==> src/rtl/neuron_mac_accum.sv <==
`default_nettype none
// ============================================================================
// Module      : neuron_mac_accum
// Description : Serial multiply-accumulate stage computing one neuron
//               pre-activation z = bias + sum(x_i * w_i) over a streamed
//               vector of (x, w) pairs, in sign-magnitude fixed point
//               (Q fractional bits, bit N-1 = sign).
//               Stage 1 forms the truncated/saturated product, stage 2
//               accumulates in N+GUARD two's complement, and the final sum is
//               converted back to saturated sign-magnitude.
// Ports       : clk, rst       - clock (rising edge), sync active-high reset
//               in_valid/ready - input beat handshake
//               in_x, in_w     - activation and weight (sign-magnitude)
//               in_bias        - bias, sampled on a vector's first beat
//               in_last        - final beat of the vector
//               out_valid/ready- result handshake
//               out_data       - z, sign-magnitude, saturated
//               out_ovf        - sticky per vector: product/sum/output saturated
// Revision    : 1.0 - initial release
// ============================================================================
module neuron_mac_accum #(
  parameter int Q     = 24,
  parameter int N     = 32,
  parameter int GUARD = 8
) (
  input  logic         clk,
  input  logic         rst,
  input  logic         in_valid,
  output logic         in_ready,
  input  logic [N-1:0] in_x,
  input  logic [N-1:0] in_w,
  input  logic [N-1:0] in_bias,
  input  logic         in_last,
  output logic         out_valid,
  input  logic         out_ready,
  output logic [N-1:0] out_data,
  output logic         out_ovf
);

  localparam int ACC_W = N + GUARD;
  localparam int MW    = N - 1;
  localparam int PW    = 2 * MW;

  typedef enum logic [1:0] {
    ST_ACC   = 2'd0,
    ST_FLUSH = 2'd1,
    ST_OUT   = 2'd2
  } state_e;

  // Sign-magnitude to two's complement; a negative zero maps to plain zero.
  function automatic logic [ACC_W-1:0] sm_to_tc(input logic sgn, input logic [MW-1:0] mag);
    logic [ACC_W-1:0] ext;
    ext = {{(ACC_W-MW){1'b0}}, mag};
    return sgn ? -ext : ext;
  endfunction

  state_e             state_q, state_d;
  logic               first_q, first_d;
  logic               p_valid_q, p_valid_d;
  logic               p_first_q, p_first_d;
  logic               p_last_q, p_last_d;
  logic               p_ovf_q, p_ovf_d;
  logic [ACC_W-1:0]   p_prod_q, p_prod_d;
  logic [ACC_W-1:0]   p_bias_q, p_bias_d;
  logic [ACC_W-1:0]   acc_q, acc_d;
  logic               acc_ovf_q, acc_ovf_d;
  logic [N-1:0]       out_data_q, out_data_d;
  logic               out_ovf_q, out_ovf_d;

  logic               accept;
  logic [PW-1:0]      prod_full;
  logic               prod_hi_ovf;
  logic [MW-1:0]      prod_mag;
  logic [ACC_W-1:0]   base;
  logic [ACC_W:0]     sum_wide;
  logic               sum_sat;
  logic [ACC_W-1:0]   sum_clip;
  logic [ACC_W-1:0]   acc_abs;
  logic               out_sat;
  logic [MW-1:0]      out_mag;
  logic               stage_ovf;

  assign in_ready  = (state_q == ST_ACC);
  assign out_valid = (state_q == ST_OUT);
  assign out_data  = out_data_q;
  assign out_ovf   = out_ovf_q;
  assign accept    = in_valid && in_ready;

  // Stage 1: magnitude product, keep the Q-aligned window, saturate if any
  // bit above the window is set.
  assign prod_full   = {{MW{1'b0}}, in_x[MW-1:0]} * {{MW{1'b0}}, in_w[MW-1:0]};
  assign prod_hi_ovf = |prod_full[PW-1:Q+MW];
  assign prod_mag    = prod_hi_ovf ? {MW{1'b1}} : prod_full[Q+MW-1:Q];

  // Stage 2: sign-extended add with clip to the accumulator's limits.
  assign base     = p_first_q ? p_bias_q : acc_q;
  assign sum_wide = {base[ACC_W-1], base} + {p_prod_q[ACC_W-1], p_prod_q};
  assign sum_sat  = sum_wide[ACC_W] ^ sum_wide[ACC_W-1];
  assign sum_clip = !sum_sat        ? sum_wide[ACC_W-1:0] :
                    sum_wide[ACC_W] ? {1'b1, {(ACC_W-1){1'b0}}} :
                                      {1'b0, {(ACC_W-1){1'b1}}};

  // Output conversion straight from the stage-2 result so the finished value
  // is registered on the same edge the last product is accumulated.
  assign acc_abs   = sum_clip[ACC_W-1] ? -sum_clip : sum_clip;
  assign out_sat   = |acc_abs[ACC_W-1:MW];
  assign out_mag   = out_sat ? {MW{1'b1}} : acc_abs[MW-1:0];
  assign stage_ovf = (p_first_q ? 1'b0 : acc_ovf_q) | p_ovf_q | sum_sat;

  always_comb begin
    state_d    = state_q;
    first_d    = first_q;
    p_valid_d  = accept;
    p_first_d  = p_first_q;
    p_last_d   = p_last_q;
    p_ovf_d    = p_ovf_q;
    p_prod_d   = p_prod_q;
    p_bias_d   = p_bias_q;
    acc_d      = acc_q;
    acc_ovf_d  = acc_ovf_q;
    out_data_d = out_data_q;
    out_ovf_d  = out_ovf_q;

    if (accept) begin
      p_first_d = first_q;
      p_last_d  = in_last;
      p_ovf_d   = prod_hi_ovf;
      p_prod_d  = sm_to_tc(in_x[N-1] ^ in_w[N-1], prod_mag);
      if (first_q) begin
        p_bias_d = sm_to_tc(in_bias[N-1], in_bias[MW-1:0]);
      end
      first_d = 1'b0;
    end

    if (p_valid_q) begin
      acc_d     = sum_clip;
      acc_ovf_d = stage_ovf;
      if (p_last_q) begin
        // acc == 0 has a clear sign bit, so zero always comes out as +0.
        out_data_d = {sum_clip[ACC_W-1], out_mag};
        out_ovf_d  = stage_ovf | out_sat;
      end
    end

    case (state_q)
      ST_ACC: begin
        if (accept && in_last) state_d = ST_FLUSH;
      end
      ST_FLUSH: begin
        if (p_valid_q && p_last_q) state_d = ST_OUT;
      end
      ST_OUT: begin
        if (out_ready) begin
          state_d   = ST_ACC;
          first_d   = 1'b1;
          acc_ovf_d = 1'b0;
          out_ovf_d = 1'b0;
        end
      end
      default: state_d = ST_ACC;
    endcase
  end

  always_ff @(posedge clk) begin
    if (rst) begin
      state_q    <= ST_ACC;
      first_q    <= 1'b1;
      p_valid_q  <= 1'b0;
      p_first_q  <= 1'b0;
      p_last_q   <= 1'b0;
      p_ovf_q    <= 1'b0;
      p_prod_q   <= '0;
      p_bias_q   <= '0;
      acc_q      <= '0;
      acc_ovf_q  <= 1'b0;
      out_data_q <= '0;
      out_ovf_q  <= 1'b0;
    end else begin
      state_q    <= state_d;
      first_q    <= first_d;
      p_valid_q  <= p_valid_d;
      p_first_q  <= p_first_d;
      p_last_q   <= p_last_d;
      p_ovf_q    <= p_ovf_d;
      p_prod_q   <= p_prod_d;
      p_bias_q   <= p_bias_d;
      acc_q      <= acc_d;
      acc_ovf_q  <= acc_ovf_d;
      out_data_q <= out_data_d;
      out_ovf_q  <= out_ovf_d;
    end
  end

endmodule
`default_nettype wire

==> config.mk <==
export PLATFORM = asap7
export DESIGN_NAME = neuron_mac_accum
export DESIGN_NICKNAME = d
export VERILOG_FILES = /design/src/rtl/neuron_mac_accum.sv
export SDC_FILE = /design/constraint.sdc
export NUM_CORES = 2
export LEC_CHECK = 0
export BUFFER_PORTS_ARGS = -buffer_cell BUFx4_ASAP7_75t_R
export CORE_MARGIN = 3
export CORE_UTILIZATION = 61
export CORNER = BC
export CTS_CLUSTER_SIZE = 20
export DETAILED_ROUTE_END_ITERATION = 16
export PLACE_DENSITY = 0.82
export SYNTH_ARGS = -nofsm -noshare
export SYNTH_HDL_FRONTEND = slang
export SYNTH_SLANG_ARGS = --single-unit
==> constraint.sdc <==
# times in ps, capacitances in fF
create_clock -name clk -period 1005 [get_ports clk]
set_clock_uncertainty 10 [all_clocks]
set_input_delay 50.25 -clock clk [delete_from_list [all_inputs] [get_ports clk]]
set_output_delay 50.25 -clock clk [all_outputs]
set_load 2 [all_outputs]
==> asap7_excerpts/config.mk <==
# Excerpt of asap7/config.mk
# The design's config.mk overrides what is set with ?=.
export DONT_USE_CELLS          = *x1p*_ASAP7* *xp*_ASAP7*
export DONT_USE_CELLS          += SDF* ICG*
export MIN_ROUTING_LAYER       ?= M2
export MIN_CLK_ROUTING_LAYER   ?= M4
export MAX_ROUTING_LAYER       ?= M7
==> asap7_excerpts/tech.lef <==
# Excerpt of asap7/lef/asap7_tech_1x_201209.lef
LAYER M2
  TYPE ROUTING ;
  DIRECTION HORIZONTAL ;
  WIDTH 0.018 ;
  PITCH 0.045 0.036 ;
END M2
LAYER M3
  TYPE ROUTING ;
  DIRECTION VERTICAL ;
  PITCH 0.036 ;
  WIDTH 0.018 ;
END M3
LAYER M4
  TYPE ROUTING ;
  DIRECTION HORIZONTAL ;
  PITCH 0.048 ;
  WIDTH 0.024 ;
END M4
LAYER M5
  TYPE ROUTING ;
  DIRECTION VERTICAL ;
  PITCH 0.048 ;
  WIDTH 0.024 ;
END M5
LAYER M6
  TYPE ROUTING ;
  DIRECTION HORIZONTAL ;
  PITCH 0.064 ;
  WIDTH 0.032 ;
END M6
LAYER M7
  TYPE ROUTING ;
  DIRECTION VERTICAL ;
  PITCH 0.064 ;
  WIDTH 0.032 ;
  TYPE ROUTING ;
  DIRECTION VERTICAL ;
END M7
# Excerpt of asap7/lef/asap7sc7p5t_28_R_1x_220121a.lef
SITE asap7sc7p5t
  CLASS CORE ;
  SIZE 0.054 BY 0.270 ;
END asap7sc7p5t
==> asap7_excerpts/setRC.tcl <==
# Excerpt of asap7/setRC.tcl
# kohm/um and fF/um, for estimates until the routed wires are extracted.
set_layer_rc -layer M2 -resistance 4.62311E-02 -capacitance 1.84542E-01
set_layer_rc -layer M3 -resistance 3.63251E-02 -capacitance 1.53955E-01
set_layer_rc -layer M4 -resistance 2.03083E-02 -capacitance 1.89434E-01
set_layer_rc -layer M5 -resistance 1.93005E-02 -capacitance 1.71593E-01
set_layer_rc -layer M6 -resistance 1.18619E-02 -capacitance 1.76146E-01
set_layer_rc -layer M7 -resistance 1.25311E-02 -capacitance 1.47030E-01
set_wire_rc -signal -resistance 3.23151E-02 -capacitance 1.73323E-01
set_wire_rc -clock -resistance 5.13971E-02 -capacitance 1.44549E-01
==> asap7_excerpts/cells.lib <==
/* An excerpt, not the whole library; the values are those that the flow read. Cells: for some kinds
   of gate, the type with the most total area after synthesis. Some cells of the worst setup path
   after synthesis are included. Some of that path's arcs have their delay table, in full. Of an
   arc's conditions, only those that set its delay on the path are kept. Units and nominal
   conditions, the same in each file, are given once. Everything else is left out. */
/* asap7/lib/NLDM/asap7sc7p5t_INVBUF_RVT_FF_nldm_220122.lib.gz */
library (asap7sc7p5t_INVBUF_RVT_FF_nldm_211120) {
  delay_model : table_lookup;
  capacitive_load_unit (1,ff);
  leakage_power_unit : "1pW";
  time_unit : "1ps";
  voltage_unit : "1V";
  nom_temperature : 0;
  nom_voltage : 0.77;
  operating_conditions (PVT_0P77V_0C) {
    process : 1;
    temperature : 0;
    voltage : 0.77;
  }
  cell (INVx1_ASAP7_75t_R) {
    area : 0.04374;
    leakage_power () {
      value : 32.6162;
    }
    pin (Y) {
      direction : output;
      function : "!A";
    }
    pin (A) {
      direction : input;
      capacitance : 0.683716;
    }
  }
}
/* asap7/lib/NLDM/asap7sc7p5t_SIMPLE_RVT_FF_nldm_211120.lib.gz */
library (asap7sc7p5t_SIMPLE_RVT_FF_nldm_250407) {
  lu_table_template (delay_template_7x7) {
    variable_1 : input_net_transition;
    variable_2 : total_output_net_capacitance;
  }
  cell (AND2x2_ASAP7_75t_R) {
    area : 0.08748;
    cell_leakage_power : 91.3895;
    leakage_power () {
      value : 91.3895;
    }
    pin (Y) {
      direction : output;
      function : "(A * B)";
    }
    pin (A) {
      direction : input;
      capacitance : 0.565527;
    }
    pin (B) {
      direction : input;
      capacitance : 0.577011;
    }
  }
  cell (FAx1_ASAP7_75t_R) {
    area : 0.20412;
    cell_leakage_power : 145.43;
    leakage_power () {
      value : 145.43;
    }
    pin (CON) {
      direction : output;
      function : "(!A * !B) + (!A * !CI) + (!B * !CI)";
      timing () {
        related_pin : "B";
        timing_sense : negative_unate;
        timing_type : combinational;
        when : "(!A * CI)";
        cell_rise (delay_template_7x7) {
          index_1 ("5, 10, 20, 40, 80, 160, 320");
          index_2 ("0.72, 1.44, 2.88, 5.76, 11.52, 23.04, 46.08");
          values ( \
            "14.9759, 18.8182, 26.2972, 41.0202, 70.279, 128.663, 245.347", \
            "16.3148, 20.2073, 27.7432, 42.5337, 71.8352, 130.242, 246.927", \
            "19.2649, 23.1567, 30.7468, 45.6211, 74.9843, 133.427, 250.156", \
            "24.4961, 29.095, 36.9912, 51.918, 81.3386, 139.82, 256.619", \
            "31.6941, 37.6216, 47.7828, 64.6741, 94.174, 152.795, 269.568", \
            "41.9526, 49.5705, 62.6041, 84.5851, 119.745, 178.89, 295.66", \
            "57.4258, 66.7997, 83.5005, 111.883, 157.553, 229.452, 348.176" \
          );
        }
      }
    }
    pin (SN) {
      direction : output;
      function : "(A * B * !CI) + (A * !B * CI) + (!A * B * CI) + (!A * !B * !CI)";
    }
    pin (A) {
      direction : input;
      capacitance : 2.04328;
    }
    pin (B) {
      direction : input;
      capacitance : 2.24198;
    }
    pin (CI) {
      direction : input;
      capacitance : 1.65129;
    }
  }
  cell (NAND3x1_ASAP7_75t_R) {
    area : 0.16038;
    pin (Y) {
      direction : output;
      function : "(!A) + (!B) + (!C)";
      timing () {
        related_pin : "A";
        timing_sense : negative_unate;
        timing_type : combinational;
        cell_fall (delay_template_7x7) {
          index_1 ("5, 10, 20, 40, 80, 160, 320");
          index_2 ("0.72, 1.44, 2.88, 5.76, 11.52, 23.04, 46.08");
          values ( \
            "5.3722, 6.86882, 9.77808, 15.4871, 26.8279, 49.4481, 94.6485", \
            "6.50091, 8.26124, 11.1899, 16.9259, 28.2735, 50.9067, 96.117", \
            "7.79301, 10.0802, 13.7999, 19.8334, 31.2223, 53.8573, 99.094", \
            "9.18388, 12.2122, 17.1297, 24.8583, 37.1182, 59.8048, 105.029", \
            "10.3657, 14.3088, 20.8648, 31.1551, 47.0153, 71.7212, 117.013", \
            "10.5374, 15.7732, 24.3247, 38.0904, 59.1255, 91.2109, 140.692", \
            "7.97127, 14.8916, 26.365, 44.4583, 72.3379, 115.021, 179.565" \
          );
        }
      }
    }
    pin (A) {
      direction : input;
      capacitance : 1.42068;
    }
    pin (B) {
      direction : input;
      capacitance : 1.38196;
    }
    pin (C) {
      direction : input;
      capacitance : 1.33341;
    }
  }
  cell (OR5x1_ASAP7_75t_R) {
    area : 0.11664;
    pin (Y) {
      direction : output;
      function : "(A) + (B) + (C) + (D) + (E)";
      timing () {
        related_pin : "E";
        timing_sense : positive_unate;
        timing_type : combinational;
        cell_fall (delay_template_7x7) {
          index_1 ("5, 10, 20, 40, 80, 160, 320");
          index_2 ("0.72, 1.44, 2.88, 5.76, 11.52, 23.04, 46.08");
          values ( \
            "31.5083, 34.6834, 39.835, 48.3359, 63.0679, 90.3514, 143.77", \
            "32.3439, 35.5111, 40.6736, 49.1681, 63.9006, 91.1815, 144.6", \
            "33.7983, 36.968, 42.1233, 50.6051, 65.3382, 92.6386, 146.06", \
            "36.176, 39.3605, 44.5211, 53.0345, 67.7755, 95.0875, 148.482", \
            "39.1863, 42.4702, 47.7857, 56.4203, 71.3412, 98.781, 152.188", \
            "43.464, 46.8916, 52.3713, 61.2829, 76.4368, 104.05, 157.606", \
            "50.9656, 54.6716, 60.5459, 69.905, 85.5438, 113.487, 167.243" \
          );
        }
      }
    }
    pin (A) {
      direction : input;
      capacitance : 0.56734;
    }
    pin (B) {
      direction : input;
      capacitance : 0.522478;
    }
    pin (C) {
      direction : input;
      capacitance : 0.520474;
    }
    pin (D) {
      direction : input;
      capacitance : 0.52088;
    }
    pin (E) {
      direction : input;
      capacitance : 0.561649;
    }
  }
}
Use of the excerpt's cells after synthesis --
Cells by type:
- FAx1 | number 821, area of all instances 167.583 um^2
- AND2x2 | number 1076, area of all instances 94.128 um^2
- INVx1 | number 1584, area of all instances 69.284 um^2
- NAND3x1 | number 18, area of all instances 2.887 um^2
- OR5x1 | number 3, area of all instances 0.350 um^2
- types not in the excerpt (48) | number 2538, area of all instances 305.990 um^2
- total | number 6040, area of all instances 640.222 um^2

Slew, load and delay along the worst setup path after synthesis --
No wires, ideal clock.
Launch: path kind register to register, launch clock arrival 0.0 ps
Arc by arc:
- DFFHQNx1 | arc CLK -> QN, transitions rise -> rise, input slew 0.0 ps, load 1.33 fF, cell delay 35.1 ps
- BUFx6f | arc A -> Y, transitions rise -> rise, input slew 16.7 ps, load 9.10 fF, cell delay 17.8 ps
- BUFx12f | arc A -> Y, transitions rise -> rise, input slew 12.7 ps, load 9.18 fF, cell delay 15.1 ps
- BUFx4f | arc A -> Y, transitions rise -> rise, input slew 9.1 ps, load 5.65 fF, cell delay 15.8 ps
- BUFx2 | arc A -> Y, transitions rise -> rise, input slew 11.6 ps, load 5.67 fF, cell delay 21.1 ps
- BUFx2 | arc A -> Y, transitions rise -> rise, input slew 19.7 ps, load 6.53 fF, cell delay 24.5 ps
- BUFx2 | arc A -> Y, transitions rise -> rise, input slew 22.4 ps, load 6.98 fF, cell delay 25.6 ps
- NAND2x1 | arc B -> Y, transitions rise -> fall, input slew 23.8 ps, load 0.63 fF, cell delay 7.5 ps
- OA21x2 | arc B -> Y, transitions fall -> fall, input slew 9.6 ps, load 2.24 fF, cell delay 15.2 ps
- FAx1 | arc B -> CON, transitions fall -> rise, input slew 10.2 ps, load 2.89 fF, cell delay 27.9 ps
- FAx1 | arc CI -> CON, transitions rise -> fall, input slew 48.1 ps, load 2.17 fF, cell delay 28.5 ps
- MAJx2 | arc B -> Y, transitions fall -> fall, input slew 37.8 ps, load 1.49 fF, cell delay 29.7 ps
- [... 16 more ...]
- AND4x2 | arc C -> Y, transitions rise -> rise, input slew 16.1 ps, load 4.79 fF, cell delay 34.5 ps
- NAND3x1 | arc A -> Y, transitions rise -> fall, input slew 22.3 ps, load 2.48 fF, cell delay 13.1 ps
- OR4x2 | arc C -> Y, transitions fall -> fall, input slew 18.9 ps, load 2.87 fF, cell delay 36.8 ps
- OR4x2 | arc C -> Y, transitions fall -> fall, input slew 16.0 ps, load 3.71 fF, cell delay 37.9 ps
- NOR3x1 | arc B -> Y, transitions fall -> rise, input slew 18.1 ps, load 1.90 fF, cell delay 14.3 ps
- BUFx6f | arc A -> Y, transitions rise -> rise, input slew 18.6 ps, load 9.11 fF, cell delay 18.4 ps
- NAND2x2 | arc A -> Y, transitions rise -> fall, input slew 12.7 ps, load 5.98 fF, cell delay 11.9 ps
- OA31x2 | arc A1 -> Y, transitions fall -> fall, input slew 19.9 ps, load 0.56 fF, cell delay 18.2 ps
- OR5x1 | arc E -> Y, transitions fall -> fall, input slew 7.4 ps, load 0.61 fF, cell delay 31.4 ps
- OR4x2 | arc B -> Y, transitions fall -> fall, input slew 10.7 ps, load 5.95 fF, cell delay 39.8 ps
- BUFx6f | arc A -> Y, transitions fall -> fall, input slew 23.8 ps, load 6.21 fF, cell delay 19.2 ps
- OA21x2 | arc A2 -> Y, transitions fall -> fall, input slew 9.2 ps, load 0.62 fF, cell delay 16.7 ps
At the end point: arrival time 941.5 ps, required time 988.1 ps, path slack 46.6 ps

==> metrics <==
R2R Setup Slk=26 ps; TritonCTS clock tree=built; Worst Hold End=state_q[1]$_SDFFE_PP0P_; largest fanout on the critical path=32; largest net degree at the start of global routing=72; final core occ=0.628; syn nets=6962; most common library cells after synthesis=INVx1 (1584), AND2x2 (1076), FAx1 (821), BUFx2 (288), NAND2x1 (271); synthesis-stage register bit count=150; Area after DPL=645 sq um; mapped cell area=640 sq um; M4 WL post-DR=1.88 mm; Die Y-Extent=38.4 um; total CTS buffers=17; Clock Latency Late Sink=63 ps; status=completed; final hold violation count=0; worst hold path class=primary input to register; WL M2=4.19 mm; Total Routed Length=13.4 mm; largest family of logic cells by synthesized area=adder cells; DRC viols=0; cts repair resizes=0; min Tclk post-route=about 1000 ps; Crit path buffers/inverters=1; RSZ-0062 raised after global routing=no; XOR/XNOR share of the synthesized area=0.102; wire per inst=2.14 um; Final setup viols=0; M3 routed WL=7.03 mm; port bufs=~140; area share of fa/ha/maj cells after synthesis=0.282; cts hold-fix bufs=0; crit path kind=register to register; Worst Hold Depth=3; relative slew slack=0.166; Tcrit/Tclk final=0.974; crit path capture type=register; Die ar.=1470 sq um; max-slew violation count=0; Die Wd=38.4 um; Routed Antenna Nets=0; synth warn=1; Seq/Total Area, Yosys=0.0683; R2R depth=31; vias per std cell=7.29; most area-hungry cell type in the Yosys netlist=FAx1; Total Nets Final=6862; slowest CP cell=FAx1; RR Startpoint=p_first_q$_SDFFE_PP0P_; Hold Startpoint=out_ready; Root Buffer=BUFx8; most common cell in the synthesized netlist=INVx1; Crit path largest cell delay=66 ps; simple-gate share of the synthesized area=0.275; post-synthesis compound-gate area fraction=0.130; design area=653 sq um; 1st-iter DRT viols=1098; Slew @ Worst Pin=267 ps; top achievable clock speed=1.02 GHz; CP startpoint kind=register; R2R Path End=out_data[4]$_SDFFE_PP0P_; post-route setup TNS=0 ps; synth unique cells=53; post-CTS setup buffers=0; antenna diode instance count=0; grt ovf=0; ys flop type=DFFHQNx1; Reg clk slew, reported paths=11 ps; Synth top area share=0.262; max-cap check violation count=0; starting density of the core=0.616; asr flop ratio synth=0; layout cell share with drive strength beyond 1=0.369; Cell Count Post-Placement=between 6000 and 7000; family with the most delay on the worst path=simple AND/OR/NAND/NOR gates; area grow syn2layout=1.94%; gpl congestion=0.631; post-route insts no fill=about 6300; ranking of synthesized cells by area=FAx1 (26%), AND2x2 (15%), INVx1 (11%); Avg Cell Area, Syn=0.106 sq um; clock buffer depth=2; num rows=119; core footprint=around 1000 sq um; # clock sinks=150; vias in the first global route=44323; # IOs=136; HPWL after DPL=11.5 mm; Critical Path AT=1026 ps; first-pass GRT wire length=roughly 22 mm; CP required=1052 ps; H-tree Lvls=4; Syn Inst Count=around 6000; DR vias=45586; Total GRT Usage=0.110; DR pass1 iterations=5
-- worst reg2reg max path: cells and delay by family (launching register included) --
family          cells  stage delay, ps
simple gates       12             368
compound gates     14             352
fa+ha+maj           4             157
flops               1              58
buf+inv             1              28
-- layout by cell type (no fill, tap or decap), types with 4 or more instances in the layout --
cell type / synthesis / final
AND5x1: 14 / 13
AND4x1: 33 / 33
AO211x2: 6 / 6
AND2x2: 1076 / 1076
NAND2x1: 271 / 270
AO31x2: 11 / 11
OA21x2: 153 / 153
NOR2x1: 166 / 166
AO21x1: 196 / 196
OAI22x1: 4 / 4
AO221x1: 47 / 47
XNOR2x2: 249 / 249
OR4x1: 20 / 20
INVx3: 1 / 4
AO32x1: 12 / 12
AO22x1: 9 / 9
OR2x2: 103 / 103
OAI21x1: 53 / 53
OA211x2: 98 / 98
OA22x2: 5 / 5
NOR3x1: 14 / 14
MAJx2: 97 / 97
BUFx6f: 6 / 6
NAND3x1: 18 / 18
OR3x1: 107 / 107
AND3x1: 133 / 133
AO21x2: 4 / 4
INVx1: 1584 / 1583
AOI211x1: 36 / 36
AOI21x1: 57 / 57
FAx1: 821 / 821
BUFx4: 0 / 135
AOI221x1: 6 / 6
BUFx3: 2 / 38
BUFx16f: 0 / 16
OA31x2: 9 / 9
XOR2x2: 154 / 154
DFFHQNx1: 150 / 150
AOI22x1: 5 / 5
-- layout make-up --
type | count | area [sq um]
Clock buffer | 25 | 7.39
Clock inverter | 6 | 0.554
Fill cell | 5196 | 387
Inverter | 1585 | 69.4
Multi-Input combinational cell | 4007 | 505
Sequential cell | 150 | 43.7
Tap cell | 298 | 8.69
Timing Repair Buffer | 179 | 18.0
-- routing by layer --
layer  vias to the layer above  track usage  part of all wire
M7                           -            0           0.00022
M6                           2            0           0.00030
M2                       25877        0.252              0.31
M3                        3496        0.240              0.53
M1                       15997            -                 -
M4                         208       0.0222              0.14
M5                           6       0.0145             0.019
-- logic make-up (layout without fill, tap and decap cells) --
| logic type | after synthesis | count (layout) |
|---|---|---|
| buffers and inverters | 1883 | 1795 |
| and+or+nand+nor | 1969 | 1969 |
| adders and majority gates | 918 | 918 |
| DFF | 150 | 150 |
| AOI/OAI and AO/OA | 715 | 715 |
| xor gates and xnor gates | 405 | 405 |
-- stage by stage --
stage,hold slack (ps),worst slack [ps]
2_1_floorplan,28.9,46.6
3_3_place_gp,30.3,20.7
3_5_place_dp,30.4,15.1
4_1_cts,2.95,34.8
5_1_grt,3.11,1.66
6_report,4.19,26.0
-- how the worst max path moves through the flow --
stage,start,end,slack [ps],depth (start not counted)
floorplan,p_first_q$_SDFFE_PP0P_,out_data[20]$_SDFFE_PP0P_,47,39
global placement,in_x[20],p_prod_q[11]$_SDFFE_PP0P_,21,34
detailed placement,in_w[9],p_prod_q[27]$_SDFFE_PP0P_,15,33
CTS,p_first_q$_SDFFE_PP0P_,out_data[6]$_SDFFE_PP0P_,35,31
global route,p_first_q$_SDFFE_PP0P_,out_data[14]$_SDFFE_PP0P_,2,31
finish,p_first_q$_SDFFE_PP0P_,out_data[4]$_SDFFE_PP0P_,26,31
-- registers in the layout (all words and copies together) (netlist names) --
name,flops
acc_ovf_q,1
acc_q,40
first_q,1
out_data,32
out_ovf,1
p_bias_q,32
p_first_q,1
p_last_q,1
p_ovf_q,1
p_prod_q,37
p_valid_q,1
state_q,2
Power is left out: the tool's default activity adds up to more than one toggle a clock period on the data nets, which glitch-free logic cannot reach.
